Note: the PDK is modified. The flow below ran on ASAP7 with modified .lib files, in which the cells' delays, pin capacitances and power were randomly rescaled. The results are therefore not those of the original ASAP7. The other PDK files (.lef, .gds, wire RC) are unchanged.

$ cat config.mk
export PLATFORM = asap7
export DESIGN_NAME = fetch
export DESIGN_NICKNAME = d
export VERILOG_FILES = /design/src/rtl/fetch.sv
export SDC_FILE = /design/constraint.sdc
export NUM_CORES = 1
export LEC_CHECK = 0
export ABC_AREA = 1
export BC_NLDM_LIB_FILES = /design/modified/asap7sc7p5t_AO_RVT_FF_nldm_211120.lib /design/modified/asap7sc7p5t_INVBUF_RVT_FF_nldm_220122.lib /design/modified/asap7sc7p5t_OA_RVT_FF_nldm_211120.lib /design/modified/asap7sc7p5t_SIMPLE_RVT_FF_nldm_211120.lib /design/modified/asap7sc7p5t_SEQ_RVT_FF_nldm_220123.lib
export BUFFER_PORTS_ARGS = -buffer_cell BUFx4_ASAP7_75t_R
export CORE_ASPECT_RATIO = 1.25
export CORE_MARGIN = 2
export CORE_UTILIZATION = 39
export CORNER = BC
export DETAILED_ROUTE_END_ITERATION = 7
export PLACE_DENSITY = 0.6
export SYNTH_ARGS = -nofsm -noshare
export SYNTH_HDL_FRONTEND = slang
export SYNTH_SLANG_ARGS = --single-unit
$ cat constraint.sdc
# times in ps, capacitances in fF
create_clock -name aclk -period 455 [get_ports aclk]
set_clock_uncertainty 5 [all_clocks]
set_input_delay 0 -clock aclk [delete_from_list [all_inputs] [get_ports aclk]]
set_output_delay 0 -clock aclk [all_outputs]
set_load 0.5 [all_outputs]
$ cat src/rtl/fetch.sv
// fetch: instruction fetch stage with PC, one-outstanding memory port,
// credit-checked buffer, redirect flush and AXI-Stream output to decode.
//
// Ports:
//   aclk, areset        clock, synchronous active-high reset
//   imem_req_*          request (valid/ready/addr)
//   imem_rsp_*          response, one cycle after acceptance
//   redirect, target    taken branch/jump from execute
//   down_t*             {pc, ir} stream toward decode
//   misaligned          one-cycle pulse for a target with low bits set
module fetch #(
  parameter logic [31:0] RESET_ADDR = 32'h0000_0000,
  parameter int unsigned DEPTH      = 2
) (
  input  logic        aclk,
  input  logic        areset,
  output logic        imem_req_valid,
  input  logic        imem_req_ready,
  output logic [31:0] imem_req_addr,
  input  logic        imem_rsp_valid,
  input  logic [31:0] imem_rsp_data,
  input  logic        redirect,
  input  logic [31:0] target,
  output logic        down_tvalid,
  input  logic        down_tready,
  output logic [63:0] down_tdata,
  output logic        misaligned
);

  localparam int unsigned PW = $clog2(DEPTH);
  localparam int unsigned CW = $clog2(DEPTH + 1) + 1;

  typedef logic [PW-1:0] ptr_t;
  typedef logic [CW-1:0] cnt_t;

  localparam ptr_t LAST    = ptr_t'(DEPTH - 1);
  localparam cnt_t DEPTH_C = cnt_t'(DEPTH);

  logic [31:0] pc_q, pc_d;
  logic [31:0] ia_q;
  logic        infl_q;
  logic        drop_q;
  logic        mis_q;
  cnt_t        cnt_q, cnt_d;
  ptr_t        wp_q, wp_d;
  ptr_t        rp_q, rp_d;
  logic [63:0] mem_q [DEPTH];

  logic pop;
  logic push;
  logic accept;
  cnt_t occ;
  cnt_t lim;

  function automatic ptr_t inc(input ptr_t p);
    return (p == LAST) ? '0 : p + ptr_t'(1);
  endfunction

  always_comb begin
    down_tvalid = ~areset & (cnt_q != '0);
    down_tdata  = mem_q[rp_q];
    pop         = down_tvalid & down_tready;
    // occupancy + outstanding must stay below DEPTH, a pop frees a slot
    occ            = cnt_q + cnt_t'(infl_q);
    lim            = DEPTH_C + cnt_t'(pop);
    imem_req_valid = ~areset & ~redirect & (occ < lim);
    imem_req_addr  = pc_q;
    accept         = imem_req_valid & imem_req_ready;
    // a response meeting a redirect belongs to the old path
    push = ~areset & ~redirect & imem_rsp_valid & infl_q & ~drop_q;
    misaligned = mis_q;

    pc_d  = pc_q;
    cnt_d = cnt_q;
    wp_d  = wp_q;
    rp_d  = rp_q;
    if (redirect) begin
      pc_d  = {target[31:2], 2'b00};
      cnt_d = '0;
      wp_d  = '0;
      rp_d  = '0;
    end else begin
      if (accept) pc_d = pc_q + 32'd4;
      if (push)   wp_d = inc(wp_q);
      if (pop)    rp_d = inc(rp_q);
      cnt_d = cnt_q + cnt_t'(push) - cnt_t'(pop);
    end
  end

  always_ff @(posedge aclk) begin
    if (areset) begin
      pc_q   <= RESET_ADDR;
      cnt_q  <= '0;
      wp_q   <= '0;
      rp_q   <= '0;
      infl_q <= 1'b0;
      drop_q <= 1'b0;
      mis_q  <= 1'b0;
    end else begin
      pc_q   <= pc_d;
      cnt_q  <= cnt_d;
      wp_q   <= wp_d;
      rp_q   <= rp_d;
      infl_q <= accept;
      // guards against a late stale beat after a flush
      drop_q <= redirect & infl_q;
      mis_q  <= redirect & (target[1:0] != 2'b00);
    end
  end

  always_ff @(posedge aclk) begin
    if (accept) ia_q <= pc_q;
    if (push)   mem_q[wp_q] <= {ia_q, imem_rsp_data};
  end

endmodule

$ cat asap7_excerpts/config.mk
# Some lines of asap7/config.mk
# The design's config.mk overrides what is set with ?=.
export DONT_USE_CELLS          = *x1p*_ASAP7* *xp*_ASAP7*
export DONT_USE_CELLS          += SDF* ICG*
export PLACE_DENSITY ?= 0.60
export MIN_ROUTING_LAYER       ?= M2
export MIN_CLK_ROUTING_LAYER   ?= M4
export MAX_ROUTING_LAYER       ?= M7
$ cat asap7_excerpts/tech.lef
# Some lines of asap7/lef/asap7_tech_1x_201209.lef
LAYER M2
  TYPE ROUTING ;
  DIRECTION HORIZONTAL ;
  WIDTH 0.018 ;
  PITCH 0.045 0.036 ;
END M2
LAYER M3
  TYPE ROUTING ;
  DIRECTION VERTICAL ;
  PITCH 0.036 ;
  WIDTH 0.018 ;
END M3
LAYER M4
  TYPE ROUTING ;
  DIRECTION HORIZONTAL ;
  PITCH 0.048 ;
  WIDTH 0.024 ;
END M4
LAYER M5
  TYPE ROUTING ;
  DIRECTION VERTICAL ;
  PITCH 0.048 ;
  WIDTH 0.024 ;
END M5
LAYER M6
  TYPE ROUTING ;
  DIRECTION HORIZONTAL ;
  PITCH 0.064 ;
  WIDTH 0.032 ;
END M6
LAYER M7
  TYPE ROUTING ;
  DIRECTION VERTICAL ;
  PITCH 0.064 ;
  WIDTH 0.032 ;
  TYPE ROUTING ;
  DIRECTION VERTICAL ;
END M7
# Some lines of asap7/lef/asap7sc7p5t_28_R_1x_220121a.lef
SITE asap7sc7p5t
  CLASS CORE ;
  SIZE 0.054 BY 0.270 ;
END asap7sc7p5t
$ cat asap7_excerpts/setRC.tcl
# Some lines of asap7/setRC.tcl
# Resistance in kohm and capacitance in fF, per um of wire. Final timing uses extracted values instead.
set_layer_rc -layer M2 -resistance 4.62311E-02 -capacitance 1.84542E-01
set_layer_rc -layer M3 -resistance 3.63251E-02 -capacitance 1.53955E-01
set_layer_rc -layer M4 -resistance 2.03083E-02 -capacitance 1.89434E-01
set_layer_rc -layer M5 -resistance 1.93005E-02 -capacitance 1.71593E-01
set_layer_rc -layer M6 -resistance 1.18619E-02 -capacitance 1.76146E-01
set_layer_rc -layer M7 -resistance 1.25311E-02 -capacitance 1.47030E-01
set_wire_rc -signal -resistance 3.23151E-02 -capacitance 1.73323E-01
set_wire_rc -clock -resistance 5.13971E-02 -capacitance 1.44549E-01
$ cat asap7_excerpts/modified/cells.lib
/* modified .lib: these are not the original PDK's values */
/* An excerpt, not the whole library; the values are the modified ones that the flow read. It holds,
   for a selection of cell families, the type with the most instances after synthesis of run 1. It
   also covers part of the worst setup path after synthesis of run 1. Delay tables are given for
   some arcs of that path, cut to the rows and columns near its slews and loads. Of an arc's
   conditions, only those that set its delay on the path are kept. Further tables are examples, with
   their first few index points only. Units and nominal conditions, the same in each file, are given
   once. Other cells, attributes and tables are omitted. */
/* /design/modified/asap7sc7p5t_AO_RVT_FF_nldm_211120.lib (modified) */
library (asap7sc7p5t_AO_RVT_FF_nldm_211120) {
  delay_model : table_lookup;
  capacitive_load_unit (1,ff);
  leakage_power_unit : "1pW";
  time_unit : "1ps";
  voltage_unit : "1V";
  nom_voltage : 0.77;
  lu_table_template (delay_template_7x7_x1) {
    variable_1 : input_net_transition;
    variable_2 : total_output_net_capacitance;
  }
  power_lut_template (power_template_7x7_x1) {
    variable_1 : input_transition_time;
    variable_2 : total_output_net_capacitance;
  }
  cell (AO21x1_ASAP7_75t_R) {
    area : 0.08748;
    leakage_power () {
      value : 77.9143;
    }
    pin (Y) {
      direction : output;
      function : "(A1 * A2) + (B)";
      timing () {
        related_pin : "A1";
        timing_sense : positive_unate;
        timing_type : combinational;
        cell_rise (delay_template_7x7_x1) {
          index_1 ("5, 10");
          index_2 ("0.72, 1.44, 2.88");
          values ( \
            "9.22912, 10.9317, 13.9813", \
            "9.88627, 11.5916, 14.6372" \
          );
        }
      }
      internal_power () {
        related_pin : "B";
        when : "(!A1 * !A2)";
        rise_power (power_template_7x7_x1) {
          index_1 ("5, 10, 20");
          index_2 ("0.72, 1.44");
          values ( \
            "0.124563, 0.130423", \
            "0.118582, 0.123404", \
            "0.11508, 0.119451" \
          );
        }
      }
    }
    pin (A1) {
      direction : input;
      capacitance : 0.601408;
    }
    pin (A2) {
      direction : input;
      capacitance : 0.615148;
    }
    pin (B) {
      direction : input;
      capacitance : 0.615429;
    }
  }
}
/* /design/modified/asap7sc7p5t_INVBUF_RVT_FF_nldm_220122.lib (modified) */
library (asap7sc7p5t_INVBUF_RVT_FF_nldm_211120) {
  lu_table_template (delay_template_7x7_x1) {
    variable_1 : input_net_transition;
    variable_2 : total_output_net_capacitance;
  }
  cell (BUFx2_ASAP7_75t_R) {
    area : 0.0729;
    leakage_power () {
      value : 91.3275;
    }
    pin (Y) {
      direction : output;
      function : "A";
      timing () {
        related_pin : "A";
        timing_sense : positive_unate;
        timing_type : combinational;
        cell_rise (delay_template_7x7_x1) {
          index_1 ("5, 10");
          index_2 ("5.76, 11.52");
          values ( \
            "11.5481, 16.2041", \
            "12.4713, 17.1265" \
          );
        }
      }
    }
    pin (A) {
      direction : input;
      capacitance : 0.577042;
    }
  }
  cell (INVx1_ASAP7_75t_R) {
    area : 0.04374;
    leakage_power () {
      value : 42.4011;
    }
    pin (Y) {
      direction : output;
      function : "!A";
      timing () {
        related_pin : "A";
        timing_sense : negative_unate;
        timing_type : combinational;
        cell_rise (delay_template_7x7_x1) {
          index_1 ("5, 10, 20, 40");
          index_2 ("0.72, 1.44, 2.88");
          values ( \
            "3.65512, 5.04493, 7.76641", \
            "4.69528, 6.22841, 8.93762", \
            "6.1673, 8.20377, 11.4128", \
            "8.22365, 10.9242, 15.2229" \
          );
        }
      }
    }
    pin (A) {
      direction : input;
      capacitance : 0.471764;
    }
  }
}
/* /design/modified/asap7sc7p5t_OA_RVT_FF_nldm_211120.lib (modified) */
library (asap7sc7p5t_OA_RVT_FF_nldm_211120) {
  lu_table_template (delay_template_7x7_x1) {
    variable_1 : input_net_transition;
    variable_2 : total_output_net_capacitance;
  }
  cell (OA21x2_ASAP7_75t_R) {
    area : 0.10206;
    leakage_power () {
      value : 194.165;
    }
    pin (Y) {
      direction : output;
      function : "(A1 * B) + (A2 * B)";
      timing () {
        related_pin : "A1";
        timing_sense : positive_unate;
        timing_type : combinational;
        cell_rise (delay_template_7x7_x1) {
          index_1 ("5, 10, 20");
          index_2 ("1.44, 2.88");
          values ( \
            "16.2535, 18.8833", \
            "17.7722, 20.4027", \
            "20.684, 23.2874" \
          );
        }
      }
    }
    pin (A1) {
      direction : input;
      capacitance : 0.476135;
    }
    pin (A2) {
      direction : input;
      capacitance : 0.499337;
    }
    pin (B) {
      direction : input;
      capacitance : 0.489967;
    }
  }
}
/* /design/modified/asap7sc7p5t_SIMPLE_RVT_FF_nldm_211120.lib (modified) */
library (asap7sc7p5t_SIMPLE_RVT_FF_nldm_250407) {
  lu_table_template (delay_template_7x7) {
    variable_1 : input_net_transition;
    variable_2 : total_output_net_capacitance;
  }
  power_lut_template (power_template_7x7) {
    variable_1 : input_transition_time;
    variable_2 : total_output_net_capacitance;
  }
  cell (AND2x2_ASAP7_75t_R) {
    area : 0.08748;
    pin (Y) {
      direction : output;
      function : "(A * B)";
      timing () {
        related_pin : "A";
        timing_sense : positive_unate;
        timing_type : combinational;
        cell_rise (delay_template_7x7) {
          index_1 ("5, 10, 20");
          index_2 ("1.44, 2.88, 5.76");
          values ( \
            "10.5551, 12.3624, 15.4801", \
            "11.2596, 13.0652, 16.1788", \
            "12.5169, 14.3321, 17.4549" \
          );
        }
      }
    }
    pin (A) {
      direction : input;
      capacitance : 0.531595;
    }
    pin (B) {
      direction : input;
      capacitance : 0.54239;
    }
  }
  cell (AND3x1_ASAP7_75t_R) {
    area : 0.08748;
    cell_leakage_power : 72.865;
    leakage_power () {
      value : 72.865;
    }
    pin (Y) {
      direction : output;
      function : "(A * B * C)";
    }
    pin (A) {
      direction : input;
      capacitance : 0.614123;
    }
    pin (B) {
      direction : input;
      capacitance : 0.5757;
    }
    pin (C) {
      direction : input;
      capacitance : 0.606692;
    }
  }
  cell (FAx1_ASAP7_75t_R) {
    area : 0.20412;
    cell_leakage_power : 120.707;
    leakage_power () {
      value : 120.707;
    }
    pin (CON) {
      direction : output;
      function : "(!A * !B) + (!A * !CI) + (!B * !CI)";
    }
    pin (SN) {
      direction : output;
      function : "(A * B * !CI) + (A * !B * CI) + (!A * B * CI) + (!A * !B * !CI)";
      timing () {
        related_pin : "CON";
        timing_sense : negative_unate;
        timing_type : combinational_fall;
        when : "(A * B * !CI)";
        cell_fall (delay_template_7x7) {
          index_1 ("20, 40");
          index_2 ("0.72, 1.44");
          values ( \
            "10.3351, 13.1397", \
            "12.9988, 16.7642" \
          );
        }
      }
    }
    pin (A) {
      direction : input;
      capacitance : 1.94112;
    }
    pin (B) {
      direction : input;
      capacitance : 2.12988;
    }
    pin (CI) {
      direction : input;
      capacitance : 1.56873;
    }
  }
  cell (NAND2x1_ASAP7_75t_R) {
    area : 0.08748;
    cell_leakage_power : 72.2926;
    leakage_power () {
      value : 72.2926;
    }
    pin (Y) {
      direction : output;
      function : "(!A) + (!B)";
      timing () {
        related_pin : "A";
        timing_sense : negative_unate;
        timing_type : combinational;
        cell_rise (delay_template_7x7) {
          index_1 ("5, 10, 20");
          index_2 ("0.72, 1.44");
          values ( \
            "7.36719, 9.26934", \
            "8.92428, 10.8378", \
            "11.6796, 13.9564" \
          );
        }
      }
    }
    pin (A) {
      direction : input;
      capacitance : 0.733706;
    }
    pin (B) {
      direction : input;
      capacitance : 0.734774;
    }
  }
  cell (NOR2x1_ASAP7_75t_R) {
    area : 0.08748;
    cell_leakage_power : 68.3506;
    leakage_power () {
      value : 68.3506;
    }
    pin (Y) {
      direction : output;
      function : "(!A * !B)";
      timing () {
        related_pin : "B";
        timing_sense : negative_unate;
        timing_type : combinational;
        cell_fall (delay_template_7x7) {
          index_1 ("5, 10");
          index_2 ("1.44, 2.88");
          values ( \
            "7.81562, 11.3928", \
            "9.34449, 12.9566" \
          );
        }
      }
      internal_power () {
        related_pin : "B";
        rise_power (power_template_7x7) {
          index_1 ("5, 10, 20");
          index_2 ("0.72, 1.44, 2.88");
          values ( \
            "0.489533, 0.500846, 0.509945", \
            "0.476955, 0.486336, 0.4987", \
            "0.474732, 0.479492, 0.487377" \
          );
        }
      }
    }
    pin (A) {
      direction : input;
      capacitance : 0.784397;
    }
    pin (B) {
      direction : input;
      capacitance : 0.795017;
    }
  }
  cell (TIELOx1_ASAP7_75t_R) {
    area : 0.04374;
    cell_leakage_power : 2.00571;
    leakage_power () {
      value : 2.00571;
    }
    pin (L) {
      direction : output;
      function : "0";
    }
  }
  cell (XNOR2x2_ASAP7_75t_R) {
    area : 0.16038;
    pin (Y) {
      direction : output;
      function : "(A * B) + (!A * !B)";
      timing () {
        related_pin : "A";
        timing_sense : non_unate;
        timing_type : combinational;
        cell_rise (delay_template_7x7) {
          index_1 ("10, 20");
          index_2 ("1.44, 2.88");
          values ( \
            "14.01, 15.4646", \
            "15.3043, 16.757" \
          );
        }
      }
    }
    pin (A) {
      direction : input;
      capacitance : 0.898259;
    }
    pin (B) {
      direction : input;
      capacitance : 0.841902;
    }
  }
  cell (XOR2x2_ASAP7_75t_R) {
    area : 0.16038;
    cell_leakage_power : 253.929;
    leakage_power () {
      value : 253.929;
    }
    pin (Y) {
      direction : output;
      function : "(A * !B) + (!A * B)";
    }
    pin (A) {
      direction : input;
      capacitance : 0.826536;
    }
    pin (B) {
      direction : input;
      capacitance : 0.897844;
    }
  }
}
/* /design/modified/asap7sc7p5t_SEQ_RVT_FF_nldm_220123.lib (modified) */
library (asap7sc7p5t_SEQ_RVT_FF_nldm_220123) {
  lu_table_template (delay_template_7x7) {
    variable_1 : input_net_transition;
    variable_2 : total_output_net_capacitance;
  }
  power_lut_template (passive_power_template_7x1) {
    variable_1 : input_transition_time;
  }
  cell (DFFHQNx1_ASAP7_75t_R) {
    area : 0.2916;
    leakage_power () {
      value : 235.089;
    }
    pin (QN) {
      direction : output;
      function : "IQN";
      timing () {
        related_pin : "CLK";
        timing_sense : non_unate;
        timing_type : rising_edge;
        cell_fall (delay_template_7x7) {
          index_1 ("5, 10");
          index_2 ("0.72, 1.44, 2.88, 5.76");
          values ( \
            "27.0656, 30.0628, 34.915, 42.3574", \
            "28.3466, 31.3464, 36.1998, 43.6414" \
          );
        }
      }
    }
    pin (CLK) {
      direction : input;
      capacitance : 0.391508;
      internal_power () {
        when : "(!D * !QN)";
        fall_power (passive_power_template_7x1) {
          index_1 ("5, 10");
          values ( \
            "0.620447, 0.615439" \
          );
        }
      }
    }
    pin (D) {
      direction : input;
      capacitance : 0.466012;
    }
    ff (IQN,IQNN) {
      clocked_on : "CLK";
      next_state : "!D";
    }
  }
}
(results with the modified .lib)
* Cells and area after synthesis of run 1, for the excerpt's cell types
** Instances and area
- DFFHQNx1 :: count 193, total area 56.279 um2
- AO21x1 :: count 147, total area 12.860 um2
- NOR2x1 :: count 136, total area 11.897 um2
- INVx1 :: count 106, total area 4.636 um2
- AND3x1 :: count 85, total area 7.436 um2
- NAND2x1 :: count 76, total area 6.648 um2
- BUFx2 :: count 63, total area 4.593 um2
- OA21x2 :: count 37, total area 3.776 um2
- XOR2x2 :: count 24, total area 3.849 um2
- AND2x2 :: count 14, total area 1.225 um2
- FAx1 :: count 1, total area 0.204 um2
- XNOR2x2 :: count 1, total area 0.160 um2
- TIELOx1 :: count 1, total area 0.044 um2
- types not in the excerpt (14) :: count 142, total area 17.919 um2
- total :: count 1026, total area 131.526 um2

* Worst setup path after synthesis of run 1, arc by arc
No wires, ideal clock.
** Start of the path
- Path type :: reg-to-reg
- Launch clock arrival :: 0.0 ps
** Arc by arc
- DFFHQNx1 :: timing arc CLK -> QN, transitions rise -> fall, input transition 0.0 ps, fanout 3, output load 2.32 fF, arc delay 31.8 ps, output arrival 31.8 ps
- INVx1 :: timing arc A -> Y, transitions fall -> rise, input transition 18.4 ps, fanout 2, output load 1.23 fF, arc delay 7.3 ps, output arrival 39.1 ps
- AND3x1 :: timing arc A -> Y, transitions rise -> rise, input transition 8.8 ps, fanout 3, output load 1.75 fF, arc delay 14.8 ps, output arrival 53.9 ps
- AND2x2 :: timing arc A -> Y, transitions rise -> rise, input transition 10.8 ps, fanout 2, output load 1.31 fF, arc delay 11.2 ps, output arrival 65.1 ps
- BUFx2 :: timing arc A -> Y, transitions rise -> rise, input transition 6.0 ps, fanout 10, output load 6.32 fF, arc delay 12.2 ps, output arrival 77.2 ps
- XNOR2x2 :: timing arc A -> Y, transitions rise -> rise, input transition 13.0 ps, fanout 2, output load 1.53 fF, arc delay 14.5 ps, output arrival 91.7 ps
- NOR2x1 :: timing arc B -> Y, transitions rise -> fall, input transition 5.9 ps, fanout 2, output load 2.04 fF, arc delay 9.6 ps, output arrival 101.3 ps
- FAx1 :: timing arc CI -> CON, transitions fall -> rise, input transition 19.8 ps, fanout 2, output load 1.66 fF, arc delay 21.6 ps, output arrival 122.9 ps
- FAx1 :: timing arc CON -> SN, transitions rise -> fall, input transition 34.7 ps, fanout 1, output load 0.78 fF, arc delay 12.6 ps, output arrival 135.5 ps
- NOR2x1 :: timing arc A -> Y, transitions fall -> rise, input transition 23.1 ps, fanout 1, output load 0.47 fF, arc delay 9.4 ps, output arrival 144.9 ps
** End of the path
- Data arrival time :: 144.9 ps
- Required time :: 437.1 ps
- Slack :: 292.2 ps

(results with the modified .lib)
==> flow_metrics.tcl, run 1 <==
set metrics [dict create \
    synth-simple-area-share_pct 22.6 \
    pwr-share-clk_pct 34.1 \
    synth_cell_types 27 \
    post-cts-setup-buffers 0 \
    die_area_um2 501 \
    htree_levels 4 \
    synth_cells 1026 \
    place_ws_ps 198 \
    switching_share_pct 21.5 \
    io_buffers 164 \
    grt_max_degree 87 \
    wl_per_cell_um 1.85 \
    hpwlAfterDp_um 2010 \
    drt_iter0_drc 159 \
    grt_pass1_wl_um 4660 \
    p_int_mw 1.24 \
    synth.area.top_cells "DFFHQNx1 43%, AO21x1 9.8%, NOR2x1 9.0%" \
    dpl.cell_count 1277 \
    ctsLongestPathBuffers 2 \
    synth_compound_area_share_pct 23.2 \
    r2r_slack_ps 167 \
    die_h_um 24.5 \
    syn_area_um2 132 \
    outcome "finished, final reports clean" \
    arrival_ps 310 \
    nNetsFinal 1557 \
    vdd_drop_max_mv 4.40 \
    fin_cells 1648 \
    drive_above_1_share_pct 43.1 \
    timing.fmax_mhz 3470 \
    synthXorXnorAreaFrac_pct 3.05 \
    p_total_mw 1.58 \
    finalCritPeriodShare_pct 63.3 \
    maxSlewViolCount 0 \
    p_leak_nw 141 \
    busiest_layer "M2" \
    num_rows 75 \
    setup-violations-final 0 \
    yosys.area.top_type_share_pct 42.8 \
    grt.m2_usage_pct 16.0 \
    path_cells "BUFx3 > INVx1 > NAND2x2 > BUFx6f > OA21x2 > BUFx2" \
    worstSetupEndpointType "register" \
    cp-start-kind "register" \
    drc 0 \
    use_m3_pct 14.0 \
    fillCellCount 1778 \
    cap_viol_max_count 0 \
    cts_root_buffer "BUFx4" \
    syn_avg_cell_area_um2 0.128 \
    n_antenna_cell 0 \
    io-pin-count 169 \
    finalSetupTns_ps 0 \
    vias 10100 \
    ys_seq_elements 193 \
    overflow 0 \
    clkSlewWorstSetupHoldPaths_ps 12 \
    netlist.top_cell.by_area "DFFHQNx1" \
    synthAdderAreaFrac_pct 0.155 \
    slew_headroom_pct 58.0 \
    place_congestion 0.520 \
    cts.sink_count 193 \
    worstSetupPathType "register to register" \
    p_seq_share_pct 41.6 \
    rsz0062_at_grt "no" \
    p_switching_mw 0.338 \
    cts_resized 0 \
    required_ps 478 \
    cts_made_buffers 17 \
    firstDrtPassIters 4 \
    core_area_um2 331 \
    worst_slew_pin_slew_ps 134 \
    hold_viol 0 \
    max_stage_delay_ps 70 \
    grtUsagem4_pct 2.98 \
    clk_latency_ps 38 \
    fin_hold_ws_ps 1.05 \
    dieWidth_um 20.4 \
    combPwrFrac_pct 24.3 \
    cts_tree "built" \
    viasPerCell 6.13 \
    synth_comb_area_leader "compound AO/OA/AOI/OAI gates" \
    setup_slack_ps 167 \
    period_minus_slack_ps 288 \
    yosys_warnings 1 \
    start_util_pct 39.7 \
    hold_class "primary input to register" \
    power.density_nw_per_um2 8910 \
    first_global_vias 9286 \
    ant_nets 0 \
    area_growth_pct 34.7 \
    slowest_stage "NAND2x2" \
    seq_area_frac_synth_pct 42.8 \
    crit_path_max_fanout 66 \
    wirelength_um 3050 \
    grt.total_usage_pct 7.08 \
]
-- cell families (layout without fill, tap and decap cells) --
logic type / after synthesis / after routing
xor+xnor: 25 / 25
buf+inv: 179 / 648
fa+ha+maj: 1 / 1
other cells: 1 / 4
flops: 193 / 193
compound gates: 298 / 298
simple gates: 329 / 329
-- cells in the final DEF (no fill, tap or decap), drive strengths merged --
master and instances:
TIELO 4, AOI21 69, NAND2 77, NOR2 144
FA 1, AOI22 26, OAI21 3, AND4 3
AND3 85, DFFHQN 193, BUF 533, NAND3 5
XOR2 24, OA21 37, AO21 162, AND2 15
OA211 1, INV 115, XNOR2 1
-- state kept, by name, indices dropped and copies added, names as in the netlist, named ones only --
signal         flops
ia_q              30
rp_q               1
cnt_q              3
imem_req_addr     30
drop_q             1
misaligned         1
mem_q            124
wp_q               1
infl_q             1
-- cell usage after synthesis --
master	number
OA21x2	37
XNOR2x2	1
AO21x1	147
AND3x1	85
INVx1	106
NOR2x1	136
BUFx3	4
NOR2x2	8
AOI22x1	26
NAND2x2	1
BUFx2	63
NAND3x1	5
AND2x2	14
OA211x2	1
BUFx6f	2
AO21x2	15
AND4x1	3
XOR2x2	24
NAND2x1	76
FAx1	1
TIELOx1	1
AOI21x1	69
OAI21x1	3
INVx4	1
DFFHQNx1	193
BUFx12f	3
AND2x4	1
-- layer usage --
layer  vias up  share of wire (%)  wire length, um
M7           -                  0                0
M6           0                  0                0
M5           0                2.5               75
M4          74                9.3              283
M3         367                 48             1460
M2        5413                 40             1230
M1        4243                  -                -
-- area by class of cell --
cell class	instances	area, um^2	area share, %
timing repair buffer	510	42.3	23.9
tap	150	4.37	2.47
tie	4	0.175	0.0988
sequential	193	56.3	31.8
inverter	107	4.72	2.67
clock inverter	8	0.598	0.337
clock buffer	23	4.07	2.30
multi-input combinational	653	64.6	36.5
-- critical path, delay by kind of cell (launching register included) --
family	cells	cell delay [ps]
AND/OR/NAND/NOR	1	70
flip-flops	1	29
buffers and inverters	4	96
AO/OA/AOI/OAI	1	28
-- repair_timing --
action,4_1_cts,5_1_grt
hold buffers,262,78
hold endpoints to repair,102,44
endpoints found under the setup margin,0,0
-- path summary, 6_finish.rpt --
kind,start,to,cells after the start
min reg2reg,mem_q[1][41]$_DFFE_PP_,mem_q[1][41]$_DFFE_PP_,1
min,target[8],imem_req_addr[8]$_SDFFE_PP0P_,8
max,wp_q$_SDFFE_PP0P_,mem_q[1][7]$_DFFE_PP_,6
max reg2reg,wp_q$_SDFFE_PP0P_,mem_q[1][7]$_DFFE_PP_,6
-- stage by stage --
stage / area (um^2) / utilization, %
after floorplan: 132 / -
after global placement: 147 / 44.5
after detailed placement: 148 / 44.6
after CTS: 171 / 51.7
after global routing: 177 / 53.5
final: 177 / 53.5
-- power by group through the flow --
| stage | Sequential, mW | Combinational, mW | Clock, mW |
|---|---|---|---|
| after floorplan | 0.664 | 0.162 | 0 |
| after global placement | 0.668 | 0.305 | 0 |
| after detailed placement | 0.668 | 0.307 | 0 |
| after CTS | 0.658 | 0.367 | 0.545 |
| after global routing | 0.659 | 0.402 | 0.561 |
| final | 0.656 | 0.383 | 0.538 |
(Power assumes the default switching activity.)
==> inputs of run 2 (changes only) <==
--- a/config.mk
+++ b/config.mk
@@ -5,7 +5,7 @@
 export SDC_FILE = /design/constraint.sdc
 export NUM_CORES = 1
 export LEC_CHECK = 0
-export ABC_AREA = 1
+export ABC_AREA = 0
 export BC_NLDM_LIB_FILES = /design/modified/asap7sc7p5t_AO_RVT_FF_nldm_211120.lib /design/modified/asap7sc7p5t_INVBUF_RVT_FF_nldm_220122.lib /design/modified/asap7sc7p5t_OA_RVT_FF_nldm_211120.lib /design/modified/asap7sc7p5t_SIMPLE_RVT_FF_nldm_211120.lib /design/modified/asap7sc7p5t_SEQ_RVT_FF_nldm_220123.lib
 export BUFFER_PORTS_ARGS = -buffer_cell BUFx4_ASAP7_75t_R
 export CORE_ASPECT_RATIO = 1.25
==> constraint.sdc (replaced) <==
# times in ps, capacitances in fF
create_clock -name aclk -period 270 [get_ports aclk]
set_clock_uncertainty 5 [all_clocks]
set_input_delay 0 -clock aclk [delete_from_list [all_inputs] [get_ports aclk]]
set_output_delay 0 -clock aclk [all_outputs]
set_load 0.5 [all_outputs]
(results with the modified .lib)
==> run 2 against run 1 <==
Against the previous run: area after synthesis decreased by 3.3%; flip-flop and latch count stayed put; count of clock-buffer cells in the layout up 2; synthesized cell count decreased by 2.4%; register-to-register slack got worse by 130 ps; power rose by 94%; sequential share of layout area increased by 1.2 points; largest cell class unchanged; highest routed layer unchanged.
==> flow_metrics.tcl, run 2 <==
set metrics [dict create \
    outcome "finished, final reports clean" \
    wl_per_cell_um 1.93 \
    largest_register_ffs 124 \
    p_int_mw 2.42 \
    worstSetupEndpointType "register" \
    pwr-share-clk_pct 30.7 \
    slew_headroom_pct 65.0 \
    cp-start-kind "register" \
    hold_viol 0 \
    finalSetupTns_ps 0 \
    netlist.top_cell.by_area "DFFHQNx1" \
    yosys_warnings 1 \
    yosys-top-cells-count "193 x DFFHQNx1, 147 x OA21x2, 143 x NAND2x1, 110 x INVx1, 72 x AO21x1" \
    yosysMostFrequentCell "DFFHQNx1" \
    async_flop_share_pct 0 \
    r2r_slack_ps 40 \
    setup-violations-final 0 \
    synth.area.top_cells "DFFHQNx1 44%, OA21x2 12%, NAND2x1 9.8%" \
    synth_cells 1001 \
    drive_above_1_share_pct 49.6 \
    drt_iter0_drc 187 \
    area_growth_pct 34.3 \
    worstSetupPathType "register to register" \
    r2r-start "cnt_q[1]$_SDFF_PP0_" \
    cts_tree "built" \
    period_minus_slack_ps 230 \
    ff2ff_path_depth 9 \
    p_switching_mw 0.639 \
    cts.sink_count 193 \
    first_global_vias 9172 \
    max_stage_delay_ps 44 \
    hold_class "primary input to register" \
    die_area_um2 487 \
    hp-start "redirect" \
    htree_levels 4 \
    largest-register "mem_q" \
    clkSlewWorstSetupHoldPaths_ps 8 \
    p_leak_nw 142 \
    hold_buffers 259 \
    clk_latency_ps 37 \
    power.density_nw_per_um2 17900 \
    ctsLongestPathBuffers 2 \
    place_area_um2 145 \
    synth_cell_types 28 \
    grt_max_degree 75 \
    arrival_ps 253 \
    core_area_um2 322 \
    cts_root_buffer "BUFx4" \
    cts_resized 0 \
    vias 9867 \
    io-pin-count 169 \
    grt.total_usage_pct 7.45 \
    maxSlewViolCount 0 \
    syn_avg_cell_area_um2 0.127 \
    worst-path-stages 9 \
    cts_made_buffers 17 \
    wirelength_um 3050 \
    overflow 0 \
    viasPerCell 6.25 \
    ant_nets 0 \
    num_rows 74 \
    hpwlAfterDp_um 2040 \
    r2r_end "imem_req_addr[21]$_SDFFE_PP0P_" \
    crit_path_max_fanout 74 \
    rsz0062_at_grt "no" \
    start_util_pct 39.5 \
    vdd_drop_max_mv 9.71 \
    drc 0 \
    syn_area_um2 127 \
    ys_seq_elements 193 \
    yosys.area.top_type_share_pct 44.3 \
    switching_share_pct 20.9 \
    slowest_stage "DFFHQNx1" \
    io_buffers 164 \
    finalCritPeriodShare_pct 85.2 \
    timing.fmax_mhz 4350 \
    nNetsFinal 1490 \
    fillCellCount 1674 \
    path_buf_inv 3 \
    fin_area_um2 171 \
    place_congestion 0.547 \
    post-cts-setup-buffers 0 \
    n_antenna_cell 0 \
    worst_slew_pin_slew_ps 112 \
    p_seq_share_pct 39.7 \
    endpoint "imem_req_addr[21]$_SDFFE_PP0P_" \
    final_common_cell "BUFx2" \
    die_h_um 24.2 \
    firstDrtPassIters 4 \
    final_cell_mix "288 x BUFx2, 192 x DFFHQNx1, 165 x BUFx4" \
    synthFlopType "DFFHQNx1" \
    grt_pass1_wl_um 4740 \
    combPwrFrac_pct 29.6 \
    required_ps 293 \
    path_cells "NOR3x1 > OA211x2 > OAI21x1 > BUFx3 > OR4x1 > OA211x2 > BUFx2 > NOR2x1 > BUFx2" \
    cap_viol_max_count 0 \
    crit_start "cnt_q[1]$_SDFF_PP0_" \
    path_delay_family "compound AO/OA/AOI/OAI gates" \
    seq_area_frac_synth_pct 44.3 \
    dieWidth_um 20.1 \
]
## run 2: cell types whose count changed after synthesis, sizes merged, moves of 10 or more
cell,delta
OR2,+10
OA21,+110
AOI21,-20
AO21,-90
NAND2,+66
XOR2,-23
AOI22,-23
AO32,+17
NOR2,-92
AND3,-51
OR4,+17
AND2,+26
## run 2: cell families after synthesis
family	share of synthesized area [%]
and+or+nand+nor	22.0
AOI/OAI and AO/OA	24.8
DFF	44.3
buffers and inverters	7.80
xor gates and xnor gates	0.883
adders and majority gates	0.161
other	0.0344
## run 2: worst min-delay path by stage
stage,end,slack [ps],depth (start not counted)
2_1_floorplan,imem_req_addr[16]$_SDFFE_PP0P_,-5,2
3_3_place_gp,imem_req_addr[26]$_SDFFE_PP0P_,6,3
3_5_place_dp,imem_req_addr[26]$_SDFFE_PP0P_,6,3
4_1_cts,misaligned$_SDFF_PP0_,-20,3
5_1_grt,mem_q[0][15]$_DFFE_PP_,0.2,7
6_report,imem_req_addr[26]$_SDFFE_PP0P_,2,6
## run 2: worst register-to-register path, stage delays in order (launching register included)
cell      delay, ps
DFFHQNx1         44
NOR3x1           15
OA211x2          23
OAI21x1           9
BUFx3            25
OR4x1            53
OA211x2          26
BUFx2             8
NOR2x1            5
BUFx2             8
## run 2: final cells by class
class                      instances  area (um^2)  area share (%)
clock buffer                      25         4.30            2.52
clock inverter                     6        0.714           0.419
inverter                         110         4.81            2.82
multi-input combinational        627         61.0            35.7
sequential                       193         56.3            33.0
tap                              148         4.32            2.53
tie                                4        0.175           0.102
timing repair buffer             466         39.1            22.9
## run 2: metal layers
layer	wire [um]	global-route usage, %
M2	1230	16.2
M3	1490	15.3
M4	252	2.85
M5	85	1.87
M6	0	0
M7	0	0
## run 2: metrics by stage
step | setup WS [ps] | utilization (%) | power [mW] | hold slack (ps) | std cells
after floorplan | 71.8 | - | 1.65 | -4.73 | 1004
after global placement | 61.1 | 45.0 | 1.96 | 6.38 | 1260
after detailed placement | 59.9 | 45.0 | 1.97 | 6.16 | 1260
after CTS | 51.3 | 52.4 | 3.06 | -20.4 | 1550
after global routing | 37.8 | 53.1 | 3.15 | 0.168 | 1579
final | 39.9 | 53.1 | 3.05 | 1.85 | 1579
## run 2: power by group through the flow
stage	Sequential (mW)	Clock [mW]	Combinational (mW)
global placement	1.23	0	0.735
CTS	1.21	0.953	0.898
floorplan	1.22	0	0.430
global route	1.22	0.981	0.945
detailed placement	1.23	0	0.737
finish	1.21	0.938	0.904
